[config.mk]
export PLATFORM = asap7
export DESIGN_NAME = lcd_spi_rx
export DESIGN_NICKNAME = d
export VERILOG_FILES = /design/src/rtl/lcd_spi_rx_pkg.sv /design/src/rtl/lcd_spi_rx_sync_fifo.sv /design/src/rtl/lcd_spi_rx.sv
export SDC_FILE = /design/constraint.sdc
export NUM_CORES = 1
export LEC_CHECK = 0
export ABC_AREA = 1
export BUFFER_PORTS_ARGS = -buffer_cell BUFx3_ASAP7_75t_R
export CAP_MARGIN = 10
export CORE_MARGIN = 1.2
export CORE_UTILIZATION = 40
export CORNER = BC
export DETAILED_ROUTE_END_ITERATION = 12
export PLACE_DENSITY = 0.58
export SETUP_SLACK_MARGIN = 40.0
export SLEW_MARGIN = 20
export SYNTH_ARGS = -nofsm -noshare
export SYNTH_HDL_FRONTEND = slang
export SYNTH_HIERARCHICAL = 1
export SYNTH_MINIMUM_KEEP_SIZE = 0
export SYNTH_SLANG_ARGS = --single-unit
[constraint.sdc]
# times in ps, capacitances in fF
create_clock -name CLK -period 240 [get_ports CLK]
set_input_delay 24 -clock CLK [delete_from_list [all_inputs] [get_ports CLK]]
set_output_delay 24 -clock CLK [all_outputs]
set_load 2 [all_outputs]
[src/rtl/lcd_spi_rx_pkg.sv]
// Shared types and constants for the LCD SPI receiver.
// Latency: n/a (types only).
// Backpressure: n/a (types only).
package lcd_spi_rx_pkg;

    // Receiver FSM: IDLE holds no bits, SHIFT holds 1..7 bits of a byte.
    typedef enum logic {
        IDLE  = 1'b0,
        SHIFT = 1'b1
    } rx_state_t;

    localparam int BYTE_W = 8;

    // One FIFO entry: the A0 flag travels with its byte.
    typedef struct packed {
        logic              is_data;
        logic [BYTE_W-1:0] data;
    } rx_entry_t;

    localparam int ENTRY_W = $bits(rx_entry_t);

endpackage

[src/rtl/lcd_spi_rx_sync_fifo.sv]
// Single-clock first-word-fall-through FIFO, DEPTH a power of two (2..16).
// Latency: a pushed word is visible on o_dat/o_vld the cycle after the push.
// Backpressure: push while full is dropped unless a pop happens the same cycle.
// Ports: i_clk/i_rst (async active-high), i_push/i_push_dat write side,
//        i_pop read side (ignored while empty), o_dat/o_vld head, o_full.
module sync_fifo #(
    parameter int WIDTH = 9,
    parameter int DEPTH = 4
) (
    input  logic             i_clk,
    input  logic             i_rst,
    input  logic             i_push,
    input  logic [WIDTH-1:0] i_push_dat,
    input  logic             i_pop,
    output logic [WIDTH-1:0] o_dat,
    output logic             o_vld,
    output logic             o_full
);

    localparam int AW = (DEPTH > 1) ? $clog2(DEPTH) : 1;

    logic [WIDTH-1:0] r_mem [DEPTH];
    logic [AW-1:0]    r_wr_ptr;
    logic [AW-1:0]    r_rd_ptr;
    logic [AW:0]      r_count;

    logic w_empty;
    logic w_pop;
    logic w_wr;

    assign w_empty = (r_count == '0);
    assign o_full  = (r_count == (AW+1)'(DEPTH));
    assign w_pop   = i_pop & ~w_empty;
    // A pop in the same cycle frees the slot, so a full FIFO still accepts.
    assign w_wr    = i_push & (~o_full | w_pop);

    assign o_vld = ~w_empty;
    // Head reads as zero while empty so the outputs are clean after reset.
    assign o_dat = w_empty ? '0 : r_mem[r_rd_ptr];

    always_ff @(posedge i_clk) begin
        if (w_wr) begin
            r_mem[r_wr_ptr] <= i_push_dat;
        end
    end

    // Pointers wrap naturally because DEPTH is a power of two.
    always_ff @(posedge i_clk or posedge i_rst) begin
        if (i_rst) begin
            r_wr_ptr <= '0;
            r_rd_ptr <= '0;
            r_count  <= '0;
        end else begin
            if (w_wr) begin
                r_wr_ptr <= r_wr_ptr + AW'(1);
            end
            if (w_pop) begin
                r_rd_ptr <= r_rd_ptr + AW'(1);
            end
            case ({w_wr, w_pop})
                2'b10:   r_count <= r_count + (AW+1)'(1);
                2'b01:   r_count <= r_count - (AW+1)'(1);
                default: r_count <= r_count;
            endcase
        end
    end

endmodule

[src/rtl/lcd_spi_rx.sv]
// LCD SPI slave receiver: samples SDA on SCK rise, queues {A0, byte} in a FIFO.
// Latency: rx_valid rises 4 CLK cycles after the 8th SCK rising edge (empty FIFO).
// Backpressure: rx_valid/rx_ready pop; a byte arriving to a full FIFO is dropped, overflow sticks.
// Ports: CLK, RESET (async active-high); SCK/SDA/A0/LCD_RST_N asynchronous serial inputs;
//        rx_data/rx_is_data/rx_valid/rx_ready consumer side; overflow (sticky), frame_error (pulse).
module lcd_spi_rx
    import lcd_spi_rx_pkg::*;
#(
    parameter int TIMEOUT_CYCLES = 255,
    parameter int FIFO_DEPTH     = 4
) (
    input  logic              CLK,
    input  logic              RESET,
    input  logic              SCK,
    input  logic              SDA,
    input  logic              A0,
    input  logic              LCD_RST_N,
    output logic [BYTE_W-1:0] rx_data,
    output logic              rx_is_data,
    output logic              rx_valid,
    input  logic              rx_ready,
    output logic              overflow,
    output logic              frame_error
);

    localparam int CW = (TIMEOUT_CYCLES > 1) ? $clog2(TIMEOUT_CYCLES + 1) : 1;
    localparam logic [CW-1:0] TO_VAL = CW'(TIMEOUT_CYCLES);

    // Synchronizer bit positions: {LCD_RST_N, A0, SDA, SCK}
    localparam int I_SCK = 0;
    localparam int I_SDA = 1;
    localparam int I_A0  = 2;
    localparam int I_RST = 3;

    logic [3:0]        r_sync1;
    logic [3:0]        r_sync2;
    logic              r_sck_d;

    logic              w_sck;
    logic              w_sda;
    logic              w_a0;
    logic              w_lcd_rst_n;
    logic              w_sck_rise;
    logic              w_sck_edge;

    rx_state_t         r_state;
    logic [BYTE_W-2:0] r_shift;
    logic [2:0]        r_bit_cnt;
    logic [CW-1:0]     r_idle_cnt;
    logic              r_push_vld;
    rx_entry_t         r_push_dat;
    logic              r_frame_error;
    logic              r_overflow;

    logic [ENTRY_W-1:0] w_fifo_dat;
    rx_entry_t          w_head;
    logic               w_fifo_vld;
    logic               w_fifo_full;
    logic               w_pop;

    always_ff @(posedge CLK or posedge RESET) begin
        if (RESET) begin
            r_sync1 <= '0;
            r_sync2 <= '0;
            r_sck_d <= 1'b0;
        end else begin
            r_sync1 <= {LCD_RST_N, A0, SDA, SCK};
            r_sync2 <= r_sync1;
            r_sck_d <= r_sync2[I_SCK];
        end
    end

    assign w_sck       = r_sync2[I_SCK];
    assign w_sda       = r_sync2[I_SDA];
    assign w_a0        = r_sync2[I_A0];
    assign w_lcd_rst_n = r_sync2[I_RST];
    assign w_sck_rise  = w_sck & ~r_sck_d;
    assign w_sck_edge  = w_sck ^ r_sck_d;

    // Inactivity counter: any SCK transition restarts it, it parks at the limit.
    always_ff @(posedge CLK or posedge RESET) begin
        if (RESET) begin
            r_idle_cnt <= '0;
        end else if (!w_lcd_rst_n || w_sck_edge) begin
            r_idle_cnt <= '0;
        end else if (r_idle_cnt != TO_VAL) begin
            r_idle_cnt <= r_idle_cnt + CW'(1);
        end
    end

    // Only bits 6..0 need storing; the 8th bit goes straight into the push word.
    // The push is registered, which sets the 4-cycle pin-to-rx_valid latency.
    always_ff @(posedge CLK or posedge RESET) begin
        if (RESET) begin
            r_state       <= IDLE;
            r_shift       <= '0;
            r_bit_cnt     <= '0;
            r_push_vld    <= 1'b0;
            r_push_dat    <= '0;
            r_frame_error <= 1'b0;
        end else begin
            r_push_vld    <= 1'b0;
            r_frame_error <= 1'b0;
            if (!w_lcd_rst_n) begin
                r_state   <= IDLE;
                r_shift   <= '0;
                r_bit_cnt <= '0;
            end else begin
                case (r_state)
                    IDLE: begin
                        if (w_sck_rise) begin
                            r_shift   <= {{(BYTE_W-2){1'b0}}, w_sda};
                            r_bit_cnt <= 3'd1;
                            r_state   <= SHIFT;
                        end
                    end
                    SHIFT: begin
                        if (w_sck_rise) begin
                            if (r_bit_cnt == 3'd7) begin
                                r_push_vld         <= 1'b1;
                                r_push_dat.is_data <= w_a0;
                                r_push_dat.data    <= {r_shift, w_sda};
                                r_shift            <= '0;
                                r_bit_cnt          <= '0;
                                r_state            <= IDLE;
                            end else begin
                                r_shift   <= {r_shift[BYTE_W-3:0], w_sda};
                                r_bit_cnt <= r_bit_cnt + 3'd1;
                            end
                        end else if (r_idle_cnt == TO_VAL) begin
                            r_frame_error <= 1'b1;
                            r_shift       <= '0;
                            r_bit_cnt     <= '0;
                            r_state       <= IDLE;
                        end
                    end
                    default: r_state <= IDLE;
                endcase
            end
        end
    end

    assign w_pop = w_fifo_vld & rx_ready;

    always_ff @(posedge CLK or posedge RESET) begin
        if (RESET) begin
            r_overflow <= 1'b0;
        end else if (r_push_vld && w_fifo_full && !w_pop) begin
            r_overflow <= 1'b1;
        end
    end

    sync_fifo #(
        .WIDTH (ENTRY_W),
        .DEPTH (FIFO_DEPTH)
    ) u_fifo (
        .i_clk      (CLK),
        .i_rst      (RESET),
        .i_push     (r_push_vld),
        .i_push_dat (r_push_dat),
        .i_pop      (w_pop),
        .o_dat      (w_fifo_dat),
        .o_vld      (w_fifo_vld),
        .o_full     (w_fifo_full)
    );

    assign w_head      = w_fifo_dat;
    assign rx_data     = w_head.data;
    assign rx_is_data  = w_head.is_data;
    assign rx_valid    = w_fifo_vld;
    assign overflow    = r_overflow;
    assign frame_error = r_frame_error;

endmodule

==> run metrics, run 1 <==
outcome=finished, final reports clean; Max FO, Critical Path=8; #FFs+latches synth=between 80 and 90; DP Area=63.07 µm²; FF-to-FF Start=u_fifo/r_count[0]$_DFFE_PP0P_; leakage power=40.75 nW; Most used DFF post-synth=DFFASRHQNx1; DR iter-0 viols=54; setup slack after layout=26.50 ps; Setup crit start kind=flip-flop; FF-to-FF path depth=11; Routed Wire Length=1.035 mm; vias per cell=~6.1; Setup Viol. Count Final=0; port bufs=18; largest net degree at the start of global routing=a little over 40; fmax=4.684 GHz; per-cell routed wire length=1.714 µm; Mapped Cells=392; pre-CTS setup slack=-2.419 ps; Yosys top cell area share=between 30 and 40%; post-synthesis sequential area ratio=49.02%; flop2flop setup slack=36 ps; gr ovfl total=0; Setup CP Type=flip-flop to primary output; root buf cell=BUFx4; Routability Congestion=about 0.5; Hold WC Path Type=input pin to flip-flop; CP endpoint kind=primary output; first-pass GRT wire length=1.708 mm; max-cap viol count=0; width of the die=14.42 µm; Slew @ Worst Pin=102.5 ps; M3 WL post-DR=530 µm; Post-Syn Area=57.77 µm²; Power per Cell Area=20,390 nW/µm²; crit path launch=u_fifo/r_rd_ptr[1]$_DFFE_PP0P_; via count=about 3,700; Cell variety after synth=26; Worst path max stage delay=between 40 and 50 ps; critical path depth=6; Clock transition at path regs=a little under 20 ps; core area=138.6 µm²; syn_area_per_cell=0.1474 µm²; clock sink count=83; synth top area cells=DFFASRHQNx1 31%, DFFHQNx1 18%, NAND2x1 10%, OA21x2 7.6%, AO21x1 5.8%; row cnt=43; slowest CP cell=DFFASRHQNx1; DR WL M4=69 µm; CTS tree=done; final cell utilization of the core=51.40%; Max IR drop VDD=7.459 mV; dominant cell type by area after synthesis=DFFASRHQNx1; DP HPWL=595.2 µm; nets@finish=520; Detailed Routing Iterations Pass 1=2; Period Utilization, post-route=88.96%; Worst path most repeated cell=AO21x1; gr usage total=6.445%; RSZ-0062 raised after global routing=yes; Final Cell Area=71.22 µm²; final antenna-violating net count=0; relative slew slack=67.96%; reg-to-reg endpoint=u_fifo/r_count[1]$_DFFE_PP0P_; Layout area overhead=23.30%; M2 wire length=410 µm; FFs w/ async S/R, synth=56.63%; Ports=19; share of cells above drive strength 1=roughly 34%; total power=0.001452 W; Starting Density=41.69%; cts bufs inserted=9; worst path cell trace=BUFx6f -> BUFx12f -> AO21x1 -> AO21x1 -> AOI21x1 -> BUFx3; Finished Layout Cells=approximately 600; Final Hold Viols=0; arrival time at the worst endpoint=190 ps; fin crit period=about 210 ps; clk buf depth=2; die height=14.42 µm; die area=~210 µm²; CP bufs+invs=3; Syn. warnings=33; capture point of the critical path=rx_data[7]; Cells after DPL=534; number of global-route vias before repair=3,457; CP Data Required Time=approximately 220 ps; H-tree depth=3; DRC viols=0; Slew Viols, Final=0; Worst-Skew Late Latency=around 48 ps; ant diodes=0; clock skew=2.936 ps; delay-heaviest family, CP=flip-flops
[where the power goes]
part           switching [W]  internal, W  total (W)
logic               0.000300     0.000340   0.000640
clock network       0.000185     0.000156   0.000341
registers          0.0000195     0.000453   0.000472
[per-stage QoR]
| step | hold WS (ps) | setup TNS [ps] |
|---|---|---|
| floorplan | 14.03 | 0 |
| global placement | 24.24 | 0 |
| detailed placement | 24.25 | -26.71 |
| CTS | 4.209 | 0 |
| global route | 2.482 | 0 |
| finish | 5.777 | 0 |
[timing repair]
action,in CTS,in global routing
pin swaps,23,14
hold buffers,14,0
setup buffers,25,2
endpoints found under the setup margin,50,60
hold endpoints to repair,11,0
resized for setup,34,5
cloned,13,0
[cell type report]
type | count | area (µm²)
tap | 86 | 2.508
clock inverter | 5 | 0.3499
multi-input combinational | 257 | 27.69
inverter | 48 | 2.274
timing repair buffer | 66 | 6.561
fill | 743 | 67.33
clock buffer | 11 | 1.385
timing repair inverter | 1 | 0.08748
sequential | 83 | 28.31
tie | 47 | 2.056
[routing by layer]
layer / GRT usage, % / vias to the layer above / part of all wire [%]
M1: - / 1461 / -
M2: 14.02 / 2071 / 40
M3: 13.28 / 126 / 51
M4: 1.924 / 21 / 6.7
M5: 2.165 / 0 / 2.4
M6: 0 / 0 / 0
M7: 0 / - / 0
[flip-flops by register name (all words and copies together), names as in the netlist, 2 cells and up]
register,flops
u_fifo/r_mem,36
r_push_dat,9
u_fifo/r_wr_ptr,2
r_shift,7
r_idle_cnt,8
u_fifo/r_rd_ptr,2
u_fifo/r_count,3
r_sync2,4
r_sync1,4
r_bit_cnt,3
[cell usage after synthesis (all sizes together) (2+ instances only)]
cell	instances
TIEHI	2
AOI21	14
DFFASRHQN	47
NOR2	17
INV	48
AND2	6
NAND3	16
XOR2	11
DFFHQN	36
OA21	43
OAI21	18
AND3	4
BUF	14
NAND2	73
NOR3	2
AO21	38
[logic make-up after synthesis]
logic type / Yosys count / share of synthesized area, %
other cells: 2 / 0.1514
simple gates: 120 / 21.53
buf+inv: 62 / 6.234
flops: 83 / 49.02
compound gates: 114 / 20.02
xor+xnor: 11 / 3.054
[how the worst min path moves through the flow]
stage | startpoint | to | slack, ps | cells past startpoint
after floorplan | SCK | r_sync1[0]$_DFF_PP0_ | 14 | 0
after global placement | A0 | r_sync1[2]$_DFF_PP0_ | 24 | 1
after detailed placement | A0 | r_sync1[2]$_DFF_PP0_ | 24 | 1
after CTS | rx_ready | overflow$_DFFE_PP0P_ | 4 | 4
after global routing | rx_ready | overflow$_DFFE_PP0P_ | 2 | 4
final | rx_ready | overflow$_DFFE_PP0P_ | 6 | 4
[cells in the final DEF (no fill, tap or decap), types with 3 or more instances in the layout]
cell,netlist,layout
NAND2x1,67,66
DFFASRHQNx1,47,47
TIEHIx1,2,47
OA21x2,43,43
INVx1,46,41
AO21x1,38,38
BUFx3,2,38
DFFHQNx1,36,36
NAND2x2,6,19
OAI21x1,18,18
NAND3x1,16,16
AOI21x1,14,14
BUFx2,6,14
NOR2x1,13,13
XOR2x2,11,11
BUFx6f,5,10
BUFx4,0,9
INVx3,1,5
INVx2,1,5
AND3x1,4,4
AND2x2,6,4
NOR2x2,4,4
INVx4,0,3
[worst register-to-register path: cells and delay by family (launching register included)]
kind / cells / stage delay (ps)
AO/OA/AOI/OAI: 1 / 15
buffers and inverters: 4 / 47
flip-flops: 1 / 50
AND/OR/NAND/NOR: 6 / 81
No activity file was read; power rests on OpenSTA's default activity.
==> run 2: changes to the inputs <==
==> constraint.sdc (replaced) <==
# times in ps, capacitances in fF
create_clock -name CLK -period 240 [get_ports CLK]
set_input_delay 60 -clock CLK [delete_from_list [all_inputs] [get_ports CLK]]
set_output_delay 60 -clock CLK [all_outputs]
set_load 2 [all_outputs]
==> run metrics, run 2 (synthesis results as in run 1) <==
Routed Wire Length=1.020 mm (-1.4%); Starting Density=41.69% (unchanged); Setup Viol. Count Final=9 (+9); Slew Viols, Final=0 (unchanged); port bufs=18 (unchanged); CP Data Required Time=180 ps (-36 ps); Power per Cell Area=20,880 nW/µm² (+2.4%); clock sink count=83 (unchanged); gr usage total=6.301% (-0.14 points); vias per cell=6.066 (-0.41%); Max IR drop VDD=7.618 mV (+2.1%); arrival time at the worst endpoint=185 ps (-4 ps); outcome=complete, but fails checks; die height=14.42 µm (unchanged); final antenna-violating net count=0 (unchanged); setup slack after layout=-5.011 ps (-31.51 ps); die area=207.9 µm² (unchanged); RSZ-0062 raised after global routing=yes; Slew @ Worst Pin=73.02 ps (-29.52 ps); Hold WC Path Type=input pin to flip-flop; H-tree depth=3 (unchanged); max reg flops=36 (unchanged); first-pass GRT wire length=1.687 mm (-1.2%); most frequent cells in the layout=66 x NAND2x1, 47 x DFFASRHQNx1, 47 x TIEHIx1; clock skew=2.595 ps (-0.3414 ps); M3 WL post-DR=529 µm (-0.19%); max-cap viol count=0 (unchanged); M2 wire length=407 µm (-0.73%); most common cell after layout, fill and taps aside=NAND2x1; width of the die=14.42 µm (unchanged); gr ovfl total=0 (unchanged); DP HPWL=607.1 µm (+2.0%); via count=3,579 (-2.7%); core area=138.6 µm² (unchanged); hold slack=7.908 ps (+2.131 ps); Final Hold Viols=0 (unchanged); fin crit period=245.0 ps (+31.51 ps); Worst-Skew Late Latency=48 ps (about the same); Cells after DPL=535 (+0.19%); CTS tree=done; Period Utilization, post-route=102.1% (+13 points); nets@finish=507 (-2.5%); Max FO, Critical Path=7 (-1); root buf cell=BUFx4; Clock transition at path regs=19 ps (about the same); DR WL M4=55 µm (-20%); Setup crit start kind=flip-flop; Layout area overhead=23.30% (unchanged); cts bufs inserted=9 (unchanged); register with the most flip-flops=u_fifo/r_mem; largest net degree at the start of global routing=31 (-24%); CP endpoint kind=primary output; Detailed Routing Iterations Pass 1=3 (+1); number of global-route vias before repair=3,439 (-0.52%); Ports=19 (unchanged); leakage power=41.86 nW (+2.7%); Routability Congestion=0.4924 (about the same); row cnt=43 (unchanged); top flop regs=u_fifo/r_mem (36), r_push_dat (9), r_idle_cnt (8); failing checks=setup timing; total power=0.001487 W (+2.4%); DRC viols=0 (unchanged); clk buf depth=2 (unchanged); share of cells above drive strength 1=31.94% (-1.8 points); Setup CP Type=flip-flop to primary output; relative slew slack=77.18% (+9.2 points); Setup TNS Final=-34.22 ps (-34.22 ps); Finished Layout Cells=590 (-2.3%); per-cell routed wire length=1.729 µm (+0.89%); fmax=4.081 GHz (-13%); ant diodes=0 (unchanged); DR iter-0 viols=44 (-19%); Hold-fix buffers, CTS=0 (-14)
==> run 2: path summary, 6_finish.rpt <==
| check | from | end | slack [ps] | cells after the start |
|---|---|---|---|---|
| setup / recovery | u_fifo/r_rd_ptr[1]$_DFFE_PP0P_ | rx_data[7] | -5 | 6 |
| hold / removal | SDA | r_sync1[1]$_DFF_PP0_ | 8 | 1 |
| setup reg to reg | u_fifo/r_count[1]$_DFFE_PP0P_ | u_fifo/r_mem[3][8]$_DFFE_PP_ | 19 | 13 |
| hold reg to reg | r_sync1[0]$_DFF_PP0_ | r_sync2[0]$_DFF_PP0_ | 30 | 1 |
| max in group asynchronous | RESET | r_sck_d$_DFF_PP0_ | 158 | 3 |
| min in group asynchronous | RESET | u_fifo/r_wr_ptr[1]$_DFFE_PP0P_ | 20 | 2 |
==> run 2: layer usage <==
layer | global-route usage, % | share of wire [%]
M7 | 0 | 0
M6 | 0 | 0
M5 | 2.263 | 2.5
M4 | 1.622 | 5.4
M3 | 12.87 | 52
M2 | 13.92 | 40
==> run 2: final cells by class <==
type                       count  area [µm²]
timing repair buffer          53       6.269
multi-input combinational    257       27.69
tie                           47       2.056
fill                         695       67.33
sequential                    83       28.31
clock buffer                  11       1.793
timing repair inverter         1     0.05832
tap                           86       2.508
clock inverter                 4      0.2624
inverter                      48       2.274
==> run 2: what timing repair did <==
item	in CTS	in global routing
gates resized for setup	47	4
gates cloned	15	0
endpoints found under the setup margin	51	62
setup buffers	22	3
pin swaps	23	12
==> run 2: through the flow <==
step / util [%] / instance area, µm² / setup WS, ps
global placement: 45.63 / 63.22 / 0.08270
global route: 51.40 / 71.22 / -13.48
detailed placement: 45.63 / 63.22 / -2.128
finish: 51.40 / 71.22 / -5.011
floorplan: - / 59.84 / 3.859
CTS: 51.09 / 70.79 / -6.532
==> run 2: power by group <==
group	internal, W	leakage, nW	switching [W]
Sequential	0.000452	9.52	0.0000183
Combinational	0.000324	30.6	0.000297
Clock	0.000207	1.76	0.000187
==> run 2: worst max-delay path, stage by stage (launching register included) <==
cell and delay (ps):
DFFASRHQNx1 44, BUFx6f 18, BUFx12f 14, AO21x1 16, AO21x1 18, AOI21x1 9
BUFx3 16
==> run 3: changes to the inputs <==
--- a/config.mk
+++ b/config.mk
@@ -8,11 +8,14 @@
 export ABC_AREA = 1
 export BUFFER_PORTS_ARGS = -buffer_cell BUFx3_ASAP7_75t_R
 export CAP_MARGIN = 10
+export CELL_PAD_IN_SITES_DETAIL_PLACEMENT = 0
+export CELL_PAD_IN_SITES_GLOBAL_PLACEMENT = 1
 export CORE_MARGIN = 1.2
 export CORE_UTILIZATION = 40
 export CORNER = BC
 export DETAILED_ROUTE_END_ITERATION = 12
-export PLACE_DENSITY = 0.58
+export MAX_ROUTING_LAYER = M5
+export PLACE_DENSITY = 0.68
 export SETUP_SLACK_MARGIN = 40.0
 export SLEW_MARGIN = 20
 export SYNTH_ARGS = -nofsm -noshare
==> run metrics, run 3 (synthesis results as in run 1) <==
outcome=complete, but fails checks; failing checks=setup timing; hold slack=6.202 ps (-1.706 ps); DP HPWL=617.9 µm (+1.8%); Max FO, Critical Path=8 (+1); Routability Congestion=0.5097 (+3.5%); clock sink count=83 (unchanged); critical path depth=6 (unchanged); port bufs=18 (unchanged); Layout area overhead=23.60%; DRC viols=0 (unchanged); most frequent cells in the layout=66 x NAND2x1, 47 x DFFASRHQNx1, 47 x TIEHIx1; Max IR drop VDD=5.910 mV (-22%); final antenna-violating net count=0 (unchanged); via count=3,643 (+1.8%); Setup CP Type=flip-flop to primary output; CP bufs+invs=3 (unchanged); Detailed Routing Iterations Pass 1=3 (unchanged); core area=138.6 µm² (unchanged); ant diodes=0 (unchanged); delay-heaviest family, CP=buffers and inverters; width of the die=14.42 µm (unchanged); Slew Viols, Final=0 (unchanged); setup slack after layout=-6.912 ps (-1.901 ps); Sw Ratio=34.38% (+0.57 points); clock power share=27.4% (+0.9 points); relative slew slack=71.79% (-5.4 points); CTS tree=done; Seq pwr share=30.4% (-1.3 points); per-cell routed wire length=1.748 µm (+1.1%); gr ovfl total=0 (unchanged); Worst path max stage delay=44 ps (about the same); largest net degree at the start of global routing=41 (+32%); Cell Int Power=0.001016 W (+3.3%); max reg flops=36 (unchanged); cts bufs inserted=9 (unchanged); DP Area=63.25 µm² (about the same); most common cell after layout, fill and taps aside=NAND2x1; Worst-Skew Late Latency=49 ps (+2 ps); Setup crit start kind=flip-flop; row cnt=43 (unchanged); die area=207.9 µm² (unchanged); capture point of the critical path=rx_data[7]; H-tree depth=3 (unchanged); gr usage total=8.557% (+2.3 points); vias per cell=6.123 (+0.93%); share of cells above drive strength 1=32.81% (+0.86 points); worst path cell trace=BUFx6f -> BUFx12f -> AO21x1 -> AO21x1 -> AOI21x1 -> BUFx3; Routed Wire Length=1.040 mm (+2.0%); Comb power frac=42.2% (+0.4 points); root buf cell=BUFx4; Hold-fix buffers, CTS=0 (unchanged); number of global-route vias before repair=3,517 (+2.3%); clock skew=3.533 ps (+0.9388 ps); Starting Density=41.69% (unchanged); Setup Viol. Count Final=9 (unchanged); slowest CP cell=DFFASRHQNx1; Clock transition at path regs=21 ps (+2 ps); nets@finish=511 (+0.79%); Sw Pwr=0.0005323 W (+5.9%); flop2flop setup slack=11 ps (-8 ps); CP Data Required Time=180 ps (about the same); FF-to-FF path depth=13 (unchanged); first-pass GRT wire length=1.763 mm (+4.5%); clk buf depth=2 (unchanged); die height=14.42 µm (unchanged); crit path launch=u_fifo/r_rd_ptr[1]$_DFFE_PP0P_; fmax=4.050 GHz (-0.77%); FF-to-FF Start=u_fifo/r_count[1]$_DFFE_PP0P_; Power per Cell Area=21,690 nW/µm² (+3.9%); reg-to-reg endpoint=u_fifo/r_count[1]$_DFFE_PP0P_; Final Hold Viols=0 (unchanged); Final Cell Area=71.40 µm² (+0.25%); register with the most flip-flops=u_fifo/r_mem; RSZ-0062 raised after global routing=yes; CP endpoint kind=primary output; DR iter-0 viols=46 (+4.5%); fin crit period=246.9 ps (+1.901 ps); Period Utilization, post-route=102.9% (+0.79 points); Slew @ Worst Pin=90.26 ps (+17.25 ps); leakage power=41.55 nW (-0.73%); max-cap viol count=0 (unchanged); top flop regs=u_fifo/r_mem (36), r_push_dat (9), r_idle_cnt (8); Ports=19 (unchanged); Hold WC Path Type=input pin to flip-flop; arrival time at the worst endpoint=187 ps (+2 ps); Worst path most repeated cell=AO21x1
run 3: cell types whose count changed in the layout (fill, tap and decap cells not counted), moves of 2 or more:
cell and change:
BUFx4f +2, INVx3 -2, BUFx3 +7, BUFx12f -2
INVx5 +2, BUFx6f -3, INVx2 -2, INVx4 +2
run 3: cell type report:
class	count	area, µm²
Clock buffer	11	1.793
Clock inverter	5	0.4811
Fill cell	725	67.16
Inverter	48	2.289
Multi-Input combinational cell	257	27.75
Sequential cell	83	28.31
Tap cell	86	2.508
Tie cell	47	2.056
Timing Repair Buffer	57	6.153
Timing Repair inverter	1	0.05832
run 3: worst min path at each step:
stage / start / to / slack (ps) / depth (start not counted)
finish: A0 / r_sync1[2]$_DFF_PP0_ / 6 / 1
global route: LCD_RST_N / r_sync1[3]$_DFF_PP0_ / 3 / 1
CTS: A0 / r_sync1[2]$_DFF_PP0_ / 4 / 1
detailed placement: r_sync1[2]$_DFF_PP0_ / r_sync2[2]$_DFF_PP0_ / 31 / 1
global placement: r_sync1[2]$_DFF_PP0_ / r_sync2[2]$_DFF_PP0_ / 31 / 1
floorplan: r_sync1[0]$_DFF_PP0_ / r_sync2[0]$_DFF_PP0_ / 31 / 1
run 3: what timing repair did:
item                                    CTS  global route
resized for setup                        40             4
gates cloned                             15             0
endpoints found under the setup margin   51            61
setup buffers                            24             4
pin swaps                                21            11
run 3: per-stage QoR:
step                TNS (ps)  power (W)  utilization, %  setup slack (ps)  cells
finish                -47.20   0.001549           51.53            -6.912    595
global route          -111.5   0.001601           51.53            -13.48    595
CTS                   -63.29   0.001536           51.14            -8.060    591
global placement           0   0.001001           45.65            0.1369    536
detailed placement    -36.33   0.001001           45.65            -2.824    536
floorplan                  0  0.0008769               -             3.859    437
run 3: layer usage:
layer  vias to the layer above  track usage (%)  routed length (µm)
M3                         125            13.14                 534
M4                          23            1.660                  55
M2                        2052            14.89                 425
M6                           0                -                   0
M5                           0            2.361                  25
M1                        1443                -                   -
M7                           -                -                   0
run 3: power groups by stage:
stage                     sequential, W  combinational (W)  clock [W]
after floorplan                0.000487           0.000390          0
after global placement         0.000486           0.000515          0
after detailed placement       0.000487           0.000514          0
after CTS                      0.000470           0.000635   0.000430
after global routing           0.000471           0.000681   0.000448
final                          0.000470           0.000654   0.000425
